[src/rtl/ssd_pkg.sv]
// Shared constants for the seven-segment readback path: active-low a..g digit
// patterns and the converter FSM state encoding.
package ssd_pkg;

    localparam logic [6:0] SSD_0     = 7'b0000001;
    localparam logic [6:0] SSD_1     = 7'b1001111;
    localparam logic [6:0] SSD_2     = 7'b0010010;
    localparam logic [6:0] SSD_3     = 7'b0000110;
    localparam logic [6:0] SSD_4     = 7'b1001100;
    localparam logic [6:0] SSD_5     = 7'b0100100;
    localparam logic [6:0] SSD_6     = 7'b0100000;
    localparam logic [6:0] SSD_7     = 7'b0001111;
    localparam logic [6:0] SSD_8     = 7'b0000000;
    localparam logic [6:0] SSD_9     = 7'b0001100;
    localparam logic [6:0] SSD_BLANK = 7'b1111111;

    typedef enum logic [1:0] {
        ST_IDLE    = 2'd0,
        ST_DECODE  = 2'd1,
        ST_CONVERT = 2'd2,
        ST_DONE    = 2'd3
    } state_t;

endpackage

[src/rtl/ssd_digit_decode.sv]
// One seven-segment pattern to BCD plus legality flag.
// With BLANK_AS_ZERO_EN defined an all-off digit is accepted as 0.
module ssd_digit_decode
    import ssd_pkg::*;
(
    input  logic [6:0] seg,
    output logic       legal,
    output logic [3:0] bcd
);

    always_comb begin
        legal = 1'b1;
        bcd   = 4'd0;
        case (seg)
            SSD_0: bcd = 4'd0;
            SSD_1: bcd = 4'd1;
            SSD_2: bcd = 4'd2;
            SSD_3: bcd = 4'd3;
            SSD_4: bcd = 4'd4;
            SSD_5: bcd = 4'd5;
            SSD_6: bcd = 4'd6;
            SSD_7: bcd = 4'd7;
            SSD_8: bcd = 4'd8;
            SSD_9: bcd = 4'd9;
`ifdef BLANK_AS_ZERO_EN
            SSD_BLANK: bcd = 4'd0;
`endif
            default: legal = 1'b0;
        endcase
    end

endmodule

[src/rtl/ssd_to_binary.sv]
// Converts DIGITS captured seven-segment patterns into one unsigned binary value.
// Blank-digit handling is set by BLANK_AS_ZERO_EN inside ssd_digit_decode.
//
// state      | meaning
// -----------+--------------------------------------------------------------
// ST_IDLE    | IN_READY high, waiting for a frame
// ST_DECODE  | latch per-digit BCD and error flag, clear accumulator
// ST_CONVERT | fold one digit per cycle, most significant digit first
// ST_DONE    | OUT_VALID high, result held until OUT_READY
module ssd_to_binary
    import ssd_pkg::*;
#(
    parameter int DIGITS = 3,
    parameter int BIN_W  = 10
) (
    input  logic                  CLOCK_50,
    input  logic                  RESET,
    input  logic                  IN_VALID,
    output logic                  IN_READY,
    input  logic [7*DIGITS-1:0]   SEG_IN,
    output logic                  OUT_VALID,
    input  logic                  OUT_READY,
    output logic [BIN_W-1:0]      BIN,
    output logic                  ERR
);

    localparam int IW = (DIGITS > 1) ? $clog2(DIGITS) : 1;

    state_t                  state;
    logic [7*DIGITS-1:0]     seg_q;
    logic [DIGITS-1:0][3:0]  bcd_dec;
    logic [DIGITS-1:0][3:0]  bcd_q;
    logic [DIGITS-1:0]       legal;
    logic                    err_q;
    logic [IW-1:0]           idx;
    logic [BIN_W-1:0]        acc;
    logic [BIN_W-1:0]        acc_next;

    for (genvar i = 0; i < DIGITS; i++) begin : g_dec
        ssd_digit_decode u_dec (
            .seg   (seg_q[7*i +: 7]),
            .legal (legal[i]),
            .bcd   (bcd_dec[i])
        );
    end

    // acc * 10 + digit without a multiplier
    assign acc_next = (acc << 3) + (acc << 1) + BIN_W'(bcd_q[idx]);

    always_ff @(posedge CLOCK_50) begin
        if (RESET) begin
            state     <= ST_IDLE;
            IN_READY  <= 1'b1;
            OUT_VALID <= 1'b0;
            BIN       <= '0;
            ERR       <= 1'b0;
            seg_q     <= '0;
            bcd_q     <= '0;
            err_q     <= 1'b0;
            idx       <= '0;
            acc       <= '0;
        end else begin
            case (state)
                ST_IDLE: begin
                    if (IN_VALID) begin
                        seg_q    <= SEG_IN;
                        IN_READY <= 1'b0;
                        state    <= ST_DECODE;
                    end
                end
                ST_DECODE: begin
                    bcd_q <= bcd_dec;
                    err_q <= ~&legal;
                    acc   <= '0;
                    idx   <= IW'(DIGITS - 1);
                    state <= ST_CONVERT;
                end
                ST_CONVERT: begin
                    acc <= acc_next;
                    if (idx == '0) begin
                        OUT_VALID <= 1'b1;
                        BIN       <= err_q ? '0 : acc_next;
                        ERR       <= err_q;
                        state     <= ST_DONE;
                    end else begin
                        idx <= idx - 1'b1;
                    end
                end
                ST_DONE: begin
                    if (OUT_READY) begin
                        OUT_VALID <= 1'b0;
                        IN_READY  <= 1'b1;
                        state     <= ST_IDLE;
                    end
                end
                default: state <= ST_IDLE;
            endcase
        end
    end

endmodule

[config.mk]
export PLATFORM = ihp-sg13g2
export DESIGN_NAME = ssd_to_binary
export DESIGN_NICKNAME = d
export VERILOG_FILES = /design/src/rtl/ssd_pkg.sv /design/src/rtl/ssd_digit_decode.sv /design/src/rtl/ssd_to_binary.sv
export SDC_FILE = /design/constraint.sdc
export NUM_CORES = 1
export LEC_CHECK = 0
export BUFFER_PORTS_ARGS = -buffer_cell sg13g2_buf_4
export CAP_MARGIN = 20
export CELL_PAD_IN_SITES_DETAIL_PLACEMENT = 1
export CELL_PAD_IN_SITES_GLOBAL_PLACEMENT = 2
export CORE_MARGIN = 30
export CORE_UTILIZATION = 42
export DETAILED_ROUTE_END_ITERATION = 8
export MAX_ROUTING_LAYER = Metal4
export PLACE_DENSITY = 0.95
export REMOVE_ABC_BUFFERS = 1
export SLEW_MARGIN = 20
export SYNTH_ARGS = -nofsm -noshare
export SYNTH_HDL_FRONTEND = slang
export SYNTH_SLANG_ARGS = --single-unit
[constraint.sdc]
create_clock -name CLOCK_50 -period 3.6 [get_ports CLOCK_50]
set_clock_uncertainty 0.1 [all_clocks]
set_input_delay 0.18 -clock CLOCK_50 [delete_from_list [all_inputs] [get_ports CLOCK_50]]
set_output_delay 0.18 -clock CLOCK_50 [all_outputs]
set_load 0.01 [all_outputs]
---- After elaboration in Yosys (flattened, before gate mapping) ----
Index checks and enable logic that the tools add are counted.
storage, ports and cells
  output and inout port bits .............. 13
  register bits ........................... 60
  logic and storage cells ................. 91
  input port bits ......................... 25
cells by class
  reductions and logical operators ........ 19
  add/subtract/negate cells ............... 3
  order comparisons ....................... 1
  equal/unequal tests ..................... 34
  multiplexer cells ....................... 22
operator list
  operator                                                               number
  4-bit case mux with 9 select lines                                     3
  7-bit by 4-bit equality test with 1-bit output, second input constant  6
  7-bit by 6-bit equality test with 1-bit output, second input constant  6
  7-bit equality test, second input constant                             6
  10-bit OR reduction                                                    3
  7-bit by 1-bit equality test with 1-bit output, second input constant  3
  7-bit by 3-bit equality test with 1-bit output, second input constant  3
  7-bit by 5-bit equality test with 1-bit output, second input constant  3
  7-bit logical NOT                                                      3
  9-bit case mux with 2 select lines                                     1
  3-bit AND reduction                                                    4
  10-bit adder                                                           1
  10-bit by 4-bit adder with 10-bit output                               1
  10-bit 2-to-1 mux                                                      1
  4-bit binary-select mux with 2-bit select                              1
  2-bit 2-to-1 mux                                                       4
  2-bit inequality test, second input constant                           4
  2-bit case mux with 4 select lines                                     1
  1-bit 2-to-1 mux                                                       7
  2-bit AND reduction                                                    3
  2-bit nonzero test                                                     3
  2-bit equality test, second input constant                             2
  2-bit logical NOT                                                      2
  4-bit 2-to-1 mux                                                       1
  other kinds (6)                                                        7

---- Depth between registers and ports, before layout ----
Gate-level depths: netlist (run 1).
  word-level depth ........................ 5
  mapped depth ............................ 11
  gate-level depth less buffers ........... 9

---- Modules after synthesis ----
From an unflattened synthesis (run 1), not the netlist that was laid out.
second synthesis, totals
  cells, all modules ...................... 568
  area, all modules ....................... 7966.3 um2
modules (own cells, without submodules)
  module            area each (um2)  times used  seq. area each (um2)  cells an instance
  ssd_to_binary     6921.4           1           2939.3                469
  ssd_digit_decode  348.3            3           0.0                   33

---- Least setup slack after synthesis (run 1) ----
Ideal clock, no wire load.
  path kind ............................... flip-flop to flip-flop
  start ................................... register idx[0]
  end ..................................... register acc[8]
  setup slack ............................. 1.890 ns
  arrival time ............................ 1.479 ns
  library setup time ...................... 0.132 ns
  data required time ...................... 3.368 ns
  cell stages (with the launch flop) ...... 11
  cells stage by stage .................... dfrbpq_1 -> buf_16 -> mux2_1 -> nand2_2 -> a221oi_1 -> nand2_2 -> a21oi_2 -> a22oi_1 -> a221oi_1 -> nand3b_1 -> nand4_1
on the way
  word-level cells in the longest chain between the ends .. 4
RTL lines
  what                                       line                 text
  start: declaration                         ssd_to_binary.sv:35  logic [IW-1:0] idx;
  start signal: assignment                   ssd_to_binary.sv:75  idx <= IW'(DIGITS - 1);
  start signal: assignment                   ssd_to_binary.sv:86  idx <= idx - 1'b1;
  4-bit binary-select mux with 2-bit select  ssd_to_binary.sv:48  assign acc_next = (acc << 3) + (acc << 1) + BIN_W'(bcd_q[idx]);
  4-bit 2-to-1 mux (implied by the code)     ssd_to_binary.sv:48
  10-bit by 4-bit adder with 10-bit output   ssd_to_binary.sv:48
  9-bit case mux with 2 select lines         ssd_to_binary.sv:63  case (state)
  end signal: assignment                     ssd_to_binary.sv:79  acc <= acc_next;
  end: declaration                           ssd_to_binary.sv:36  logic [BIN_W-1:0] acc;
No other way between the ends. The select of a mux whose other input is x is not followed.
A chain may end at the register's enable or synchronous reset.

---- Final worst setup path (run 1) ----
Ends and elaborated chain as after synthesis.

==> results of run 1 <==
==> report_power, final <==
group	total (mW)	switching (mW)	internal, mW
clock	0.541	0.203	0.338
combinational	0.240	0.134	0.106
sequential	0.982	0.0299	0.952
total	1.76	0.367	1.40
==> registers in the layout, indices dropped and copies added, names as in the netlist <==
signal	count
BIN	10
ERR	1
bcd_q	12
acc	9
state	2
OUT_VALID	1
seg_q	21
err_q	1
idx	2
IN_READY	1
==> metal layers <==
layer   up-vias  GRT usage (%)  wire (µm)  share of wire [%]
Metal1     2115              -          -                  -
Metal5        -              -          0                  0
Metal2     1771           15.6       9540                 59
Metal3       55           8.23       6330                 39
Metal4        0              0        262                1.6
==> cell families after synthesis <==
family                 count (synthesis)  synth area share [%]
buffers and inverters                 66                  8.98
flip-flops                            60                  38.4
AO/OA/AOI/OAI                        133                  17.3
AND/OR/NAND/NOR                      249                  27.6
other                                  1                0.0948
XOR/XNOR                              25                  4.74
multiplexers                          12                  2.87
==> stage by stage <==
stage	setup WS, ns	hold WS, ns	cell area [µm²]	cells
after floorplan	1.77	0.133	7470	552
after global placement	1.56	0.184	8330	634
after detailed placement	1.42	0.183	8330	634
after CTS	1.40	0.000316	9140	679
after global routing	1.20	0.204	9160	680
final	1.37	0.191	9160	680
==> layout by cell type (no fill, tap or decap), drive strengths merged <==
master        n
or4           2
nor3         15
and4          2
nor2         60
nand4         7
and2         17
nor4          2
nand2        78
a221oi       10
or2          10
dlygate4sd3  25
a21oi        57
mux2         12
or3           3
a21o          4
nor2b        15
dfrbpq       60
tiehi        60
buf          99
nand3b        6
nand3        23
nand2b        7
xor2          8
and3          2
a22oi        26
inv          17
xnor2        17
o21ai        36
==> Yosys cell counts (all sizes together) <==
cell and count:
a21o 4, a21oi 57, a221oi 10, a22oi 26, and2 17, and3 2, and4 2, buf 53
dfrbpq 60, inv 13, mux2 12, nand2 78, nand2b 7, nand3 23, nand3b 6, nand4 7
nor2 60, nor2b 15, nor3 15, nor4 2, o21ai 36, or2 10, or3 3, or4 2
tiehi 1, xnor2 17, xor2 8
==> worst max-delay path, cell delays in order (launching register included) <==
cell,delay (ns)
dfrbpq_1,0.23
buf_1,0.20
mux2_1,0.17
a22oi_1,0.14
a221oi_1,0.30
nand2_2,0.19
a21oi_2,0.12
a22oi_1,0.09
a221oi_1,0.32
nand3b_1,0.15
nand4_1,0.09
==> worst max-delay path by stage <==
stage,slack [ns],end,startpoint
final,1.37,acc[8],idx[0]
after global routing,1.20,acc[8],idx[0]
after CTS,1.40,acc[8],idx[0]
after detailed placement,1.42,acc[8],idx[0]
after global placement,1.56,acc[8],idx[0]
after floorplan,1.77,acc[7],idx[0]
==> cell type report <==
cell class	count	area [µm²]
fillers	1281	8630
multi-input cells	419	4020
flip-flops and latches	60	2940
repair buffers	107	1270
tie cells	60	435
clock buffers	17	392
inverters	13	74.4
clock inverters	4	21.8
==> repair_timing <==
action,CTS,global route
setup buffers,0,0
hold endpoints to repair,24,2
hold buffers,24,1
==> results.md, run 1 <==
Outcome:
- The flow ran to the end, but the final reports show violations.
- The final reports fail on fanout limit.

Critical path:
- The worst setup path category is reg -> reg.
- The reg-to-reg setup timing slack is 1.37 ns.
- STA puts the critical path data arrival time at 2.34 ns.
- The terminus of the critical flop-to-flop path is acc[8].
- The worst setup path is launched from a register.
- The worst setup path is captured at a register.
- The worst reg2reg path depth is 10.
- At the worst endpoint, the required time is 3.70 ns.
- The startpoint identified for the worst register-to-register timing path is idx[0].
- The maximum net fanout on the critical path is 8.

Synth:
- The cell taking the most area after synthesis is dfrbpq_1.
- Counting every instance in the synthesized netlist gives 546.
- The number of different library cells used by synthesis comes to 37.
- In this run, synthesis produced a sequential element count of 60.
- The top cell type by area accounts for 38.4% of the synthesized area.
- For this run, the number of Yosys warnings is 1.
- The average size of a mapped cell is 14.0 µm².
- The mapped netlist covers 7650 µm².
- The sequential cell area fraction in the yosys report is 38.4%.
- Yosys attributes the largest share of cell area to dfrbpq_1 (38%), nand2_1 (7.2%), a21oi_1 (6.6%).

CTS:
- The CTS tree is built.
- The number of levels the H-tree was split into is 4.
- The clock net in this run drives a total of 60 sinks.
- The number of clock buffers inserted by TritonCTS is 17.
- At the later pin of the worst-skew pair, clock insertion delay measures 0.33 ns.
- No sink is reached through more buffers than the 2 on the longest clock path.
- The post-cts resize count is 0.
- After clock tree synthesis, the clock-pin slew on the worst setup and hold paths is 0.03 ns.
- The clock root buffer is buf_4.

Finish:
- At the end of the flow, the number of nets in the layout was 703.
- Cells fill 51.5% of the core in the end.
- The number of diodes is 0.
- Compared with the post-synthesis result, the final layout area differs by 19.6%.
- The proportion of layout cells with a drive suffix above 1 is 9.26%.

Timing:
- The worst pin sits at a relative slew slack of 83.5%.
- The number of failing hold endpoints at the final stage came to 0.
- Setup violations remaining at the end of the flow were counted as 0.
- The total negative setup slack is 0 ns.
- The share of the clock period used by the worst path after layout is 62.1%.
- Derived from the worst setup path, the maximum achievable clock frequency is 448 MHz.
- Setup repair after global routing left no endpoint under its margin.
- For the pin with the worst max-slew slack, the measured transition is 0.414 ns.
- The number of max-slew violations in the final report is 0.
- The final critical-path required period is 2.23 ns.
- The number of max-fanout violations in the final report is 1.

Run:
- The tool flagged a number of max-cap violations equal to 0.

Pwr:
- The final total power is 1.76 mW.
- The analysis attributes to cell leakage a power of 520 nW.
- The worst IR drop on VDD is 1.85 mV.
- The areal power density over the cells is 193 nW/µm².

Worst hold path:
- The path with the worst hold slack has its endpoint at BIN[8].
- The source of the worst hold timing path is BIN[8].
- The number of cells on the worst hold path is 2.
- In this run the worst hold path is classified as reg -> reg.

Floorplanning:
- The floorplan step set the die height to 195 µm.
- The die covers 38000 µm².
- The I/O pin count is 38.
- In this run the standard cell core region covers 17800 µm².
- The well-tap cell count is 0.
- For this configuration, the core starts out at a cell density of 43.1%.
- Row generation in the floorplan step produced 35 rows.
- The die is 195 µm wide.

GRT:
- The first global-routing pass estimated 26300 µm of wire.
- The number of global-route vias before repair is 4170.
- The pin count of the biggest net entering global routing is 17.
- The number of antenna violations at the first check in global routing is 0.
- Summed over all layers, the global routing overflow is 0.
- In the global route stage, overall resource usage came out at 7.95%.

Route:
- The post-detailed-route count of antenna-violating nets is 0.
- The average vias per placed instance is 5.80.
- The number of DRC markers in iteration 0 is 124.
- Dividing the detail-routed wire length by the instance count gives 23.7 µm.
- Before antenna repair, the detailed router went through 4 iterations.
- In the routed design, unresolved DRC markers number 0.
- Wires add up to 16100 µm.
- The vias after detailed routing is 3941.

Place:
- The final HPWL from detailed placement is 12700 µm.
- The count of input and output buffers is 37.
- At the end of routability-driven placement, the weighted congestion stood at 0.607.
Power figures use the tool's default switching activity.
==> run 2, diff against run 1 <==
CORE_UTILIZATION = 39   (was 42)
PLACE_DENSITY = 0.9   (was 0.95)
clock period = 2.3 ns   (was 3.6 ns; I/O delays follow)
==> results.md, run 2 (synthesis gave the netlist of run 1 again) <==
CTS:
- The clock-pin slew on the worst setup and hold paths is 0.03 ns (about the same).
- The post-CTS repair timing setup buffer count was 0 (unchanged).
- The number of clock sinks seen by CTS is 60 (unchanged).
- The latest clock arrival within the worst-skew pair was 0.30 ns (was 0.33 ns).
- The deepest clock path buffer count is 2 (unchanged).
- The clock root buffer is buf_8 (was buf_4).
- The number of levels the H-tree was split into was 4 (unchanged).
- The post-cts resize count is 0 (unchanged).
- The number of clock buffers inserted by TritonCTS is 17 (unchanged).
- The CTS tree was built (unchanged).

Critical path:
- The worst setup path category is reg -> reg (unchanged).
- The category of the worst setup path launch point is a register (unchanged).
- Cell chain of the critical path: mux2_1 > a22oi_1 > a221oi_1 > nand2_2 > a21oi_2 > a22oi_1 > a221oi_1 > xnor2_1 > o21ai_1 (was buf_1 > mux2_1 > a22oi_1 > a221oi_1 > nand2_2 > a21oi_2 > a22oi_1 > a221oi_1 > nand3b_1 > nand4_1).
- The delay of the slowest cell on the worst path is 0.28 ns (was 0.32 ns).
- The sort of element at the end of the critical path is a register (unchanged).
- The cell with the biggest individual delay on the critical path is dfrbpq_1 (was a221oi_1).
- The maximum net fanout on the critical path came to 8 (unchanged).
- The data arrival at the endpoint of the critical path came to 2.07 ns (was 2.34 ns).
- The endpoint required time on the critical path was 2.36 ns (was 3.70 ns).

Place:
- The count of input and output buffers was 37 (unchanged).
- The final HPWL from detailed placement is 12900 µm (was 12700 µm).
- The worst-case setup slack after placement is 0.277 ns (was 1.42 ns).
- The placer congestion estimate came to 0.600 (was 0.607).
- The instance area after placement is 8340 µm² (was 8330 µm²).

GRT:
- The number of global-route vias before repair is 4266 (was 4170).
- The pin count of the biggest net entering global routing is 17 (unchanged).
- The total routing resource utilization after global routing is 8.15% (was 7.95%).
- The first-pass GRT wire length is 27300 µm (was 26300 µm).
- The number of antenna violations at the first check in global routing came to 0 (unchanged).
- The total congestion overflow was 0 (unchanged).

Route:
- The mean routed wirelength per cell is 24.6 µm (was 23.7 µm).
- The vias after detailed routing came to 4034 (was 3941).
- The average vias per placed instance is 5.94 (was 5.80).
- The DRC violation count after routing is 0 (unchanged).
- The number of DRC markers in iteration 0 is 241 (was 124).
- The final routed wirelength across all metal layers was 16700 µm (was 16100 µm).
- The first-pass detailed-route iteration total is 4 (unchanged).
- The post-detailed-route count of antenna-violating nets is 0 (unchanged).

Pwr:
- The areal power density over the cells was 353 nW/µm² (was 193 nW/µm²).
- The worst IR drop on VDD is 4.69 mV (was 1.85 mV).
- The total leakage power is 616 nW (was 520 nW).

Finish:
- The number of diodes is 0 (unchanged).
- The number of nets in the finished design is 702 (was 703).
- The largest register by flop count was seg_q (unchanged).
- The most common library cell in the layout ignoring fill and taps is nand2_1 (unchanged).
- Largest registers: seg_q (21), bcd_q (12), BIN (10) (unchanged).
- The synthesis-to-finish area growth came to 23.9% (was 19.6%).
- The number of fill cells is 1395 (was 1281).
- The proportion of layout cells with a drive suffix above 1 is 9.28% (was 9.26%).
- The flip-flop count of the largest register, all copies and words added came to 21 (unchanged).
- The post-route cell area was 9490 µm² (was 9160 µm²).
- Leading cell types in the layout, fill and taps excluded: nand2_1 (76), dfrbpq_1 (60), tiehi (60), nor2_1 (60), a21oi_1 (56) (unchanged).

Worst hold path:
- The class of the worst hold path is in -> reg (was reg -> reg).

Floorplanning:
- The overall die height is 200 µm (was 195 µm).
- The die area was 40000 µm² (was 38000 µm²).
- The chip width is 200 µm (was 195 µm).
- The row count was 37 (was 35).
- The well-tap cell count was 0 (unchanged).
- The I/O pin count is 38 (unchanged).
- The effective utilization at floorplan came to 39.2% (was 43.1%).
- The core outline area is 19500 µm² (was 17800 µm²).

Timing:
- The slew of the pin with the lowest slew margin came to 0.458 ns (was 0.414 ns).
- Setup repair after global routing missed its margin: false (unchanged).
- The hold slack was 0.0485 ns (was 0.191 ns).
- The relative slew slack is 81.7% (was 83.5%).
- The number of max-fanout violations in the final report is 1 (unchanged).
- The maximum operating frequency came to 498 MHz (was 448 MHz).
- The number of failing hold endpoints at the final stage came to 0 (unchanged).
- The final critical-path required period came to 2.01 ns (was 2.23 ns).
- The number of max-slew violations in the final report is 0 (unchanged).
- The number of setup violations in the final report is 0 (unchanged).
- The total negative setup slack is 0 ns (unchanged).
- The share of the clock period used by the worst path after layout was 87.4% (was 62.1%).
- The post-layout worst setup margin came to 0.291 ns (was 1.37 ns).

Run:
- The number of max-cap violations is 0 (unchanged).

Outcome:
- Status: finished with violations (unchanged).
- Failing checks: fanout limit (unchanged).
[run 2: cell types whose count changed in the layout (fill, tap and decap cells not counted), sizes merged]
| cell | change |
|---|---|
| dlygate4sd3 | -2 |
| buf | +1 |
[run 2: final timing paths]
check,start,endpoint,slack [ns],cells after the start
worst max-delay path,idx[0],BIN[8],0.29,9
worst min-delay path,IN_VALID,IN_READY,0.05,4
worst max register to register,idx[0],BIN[8],0.29,9
worst min register to register,BIN[8],BIN[8],0.20,2
[run 2: where the power goes]
part / internal [mW] / switching, mW / total [mW]
clock network: 1.04 / 0.392 / 1.44
logic: 0.164 / 0.212 / 0.376
registers: 1.49 / 0.0478 / 1.54
total: 2.70 / 0.652 / 3.35
[run 2: worst max-delay path: cells and delay by family, from the launching register on]
family          cells  cell delay (ns)
compound gates      6             0.99
flops               1             0.28
simple gates        1             0.19
mux                 1             0.18
xor+xnor            1             0.13
[run 2: stage by stage]
stage                     power [mW]  util (%)  std cells
after detailed placement        1.90      42.7        635
final                           3.35      48.6        679
after floorplan                 1.76         -        552
after global placement          1.88      42.7        635
after global routing            3.48      48.6        679
after CTS                       3.38      48.6        679
[run 2: final cells by class]
cell class,count,area (µm²),share of cell area [%]
sequential,60,2940,31.0
multi-input combinational,419,4020,42.4
clock inverter,4,21.8,0.229
clock buffer,17,749,7.90
timing repair buffer,106,1250,13.1
tie,60,435,4.59
inverter,13,74.4,0.784
[run 2: repair_timing]
item                       4_1_cts  5_1_grt
hold endpoints to repair        27        0
hold buffers                    23        0
setup endpoints to repair        0        0
[run 2: routing by layer]
layer | vias up | GRT usage [%] | routed length (µm)
Metal5 | - | - | 0
Metal3 | 87 | 8.07 | 6320
Metal4 | 0 | 0.256 | 729
Metal1 | 2112 | - | -
Metal2 | 1835 | 16.1 | 9620
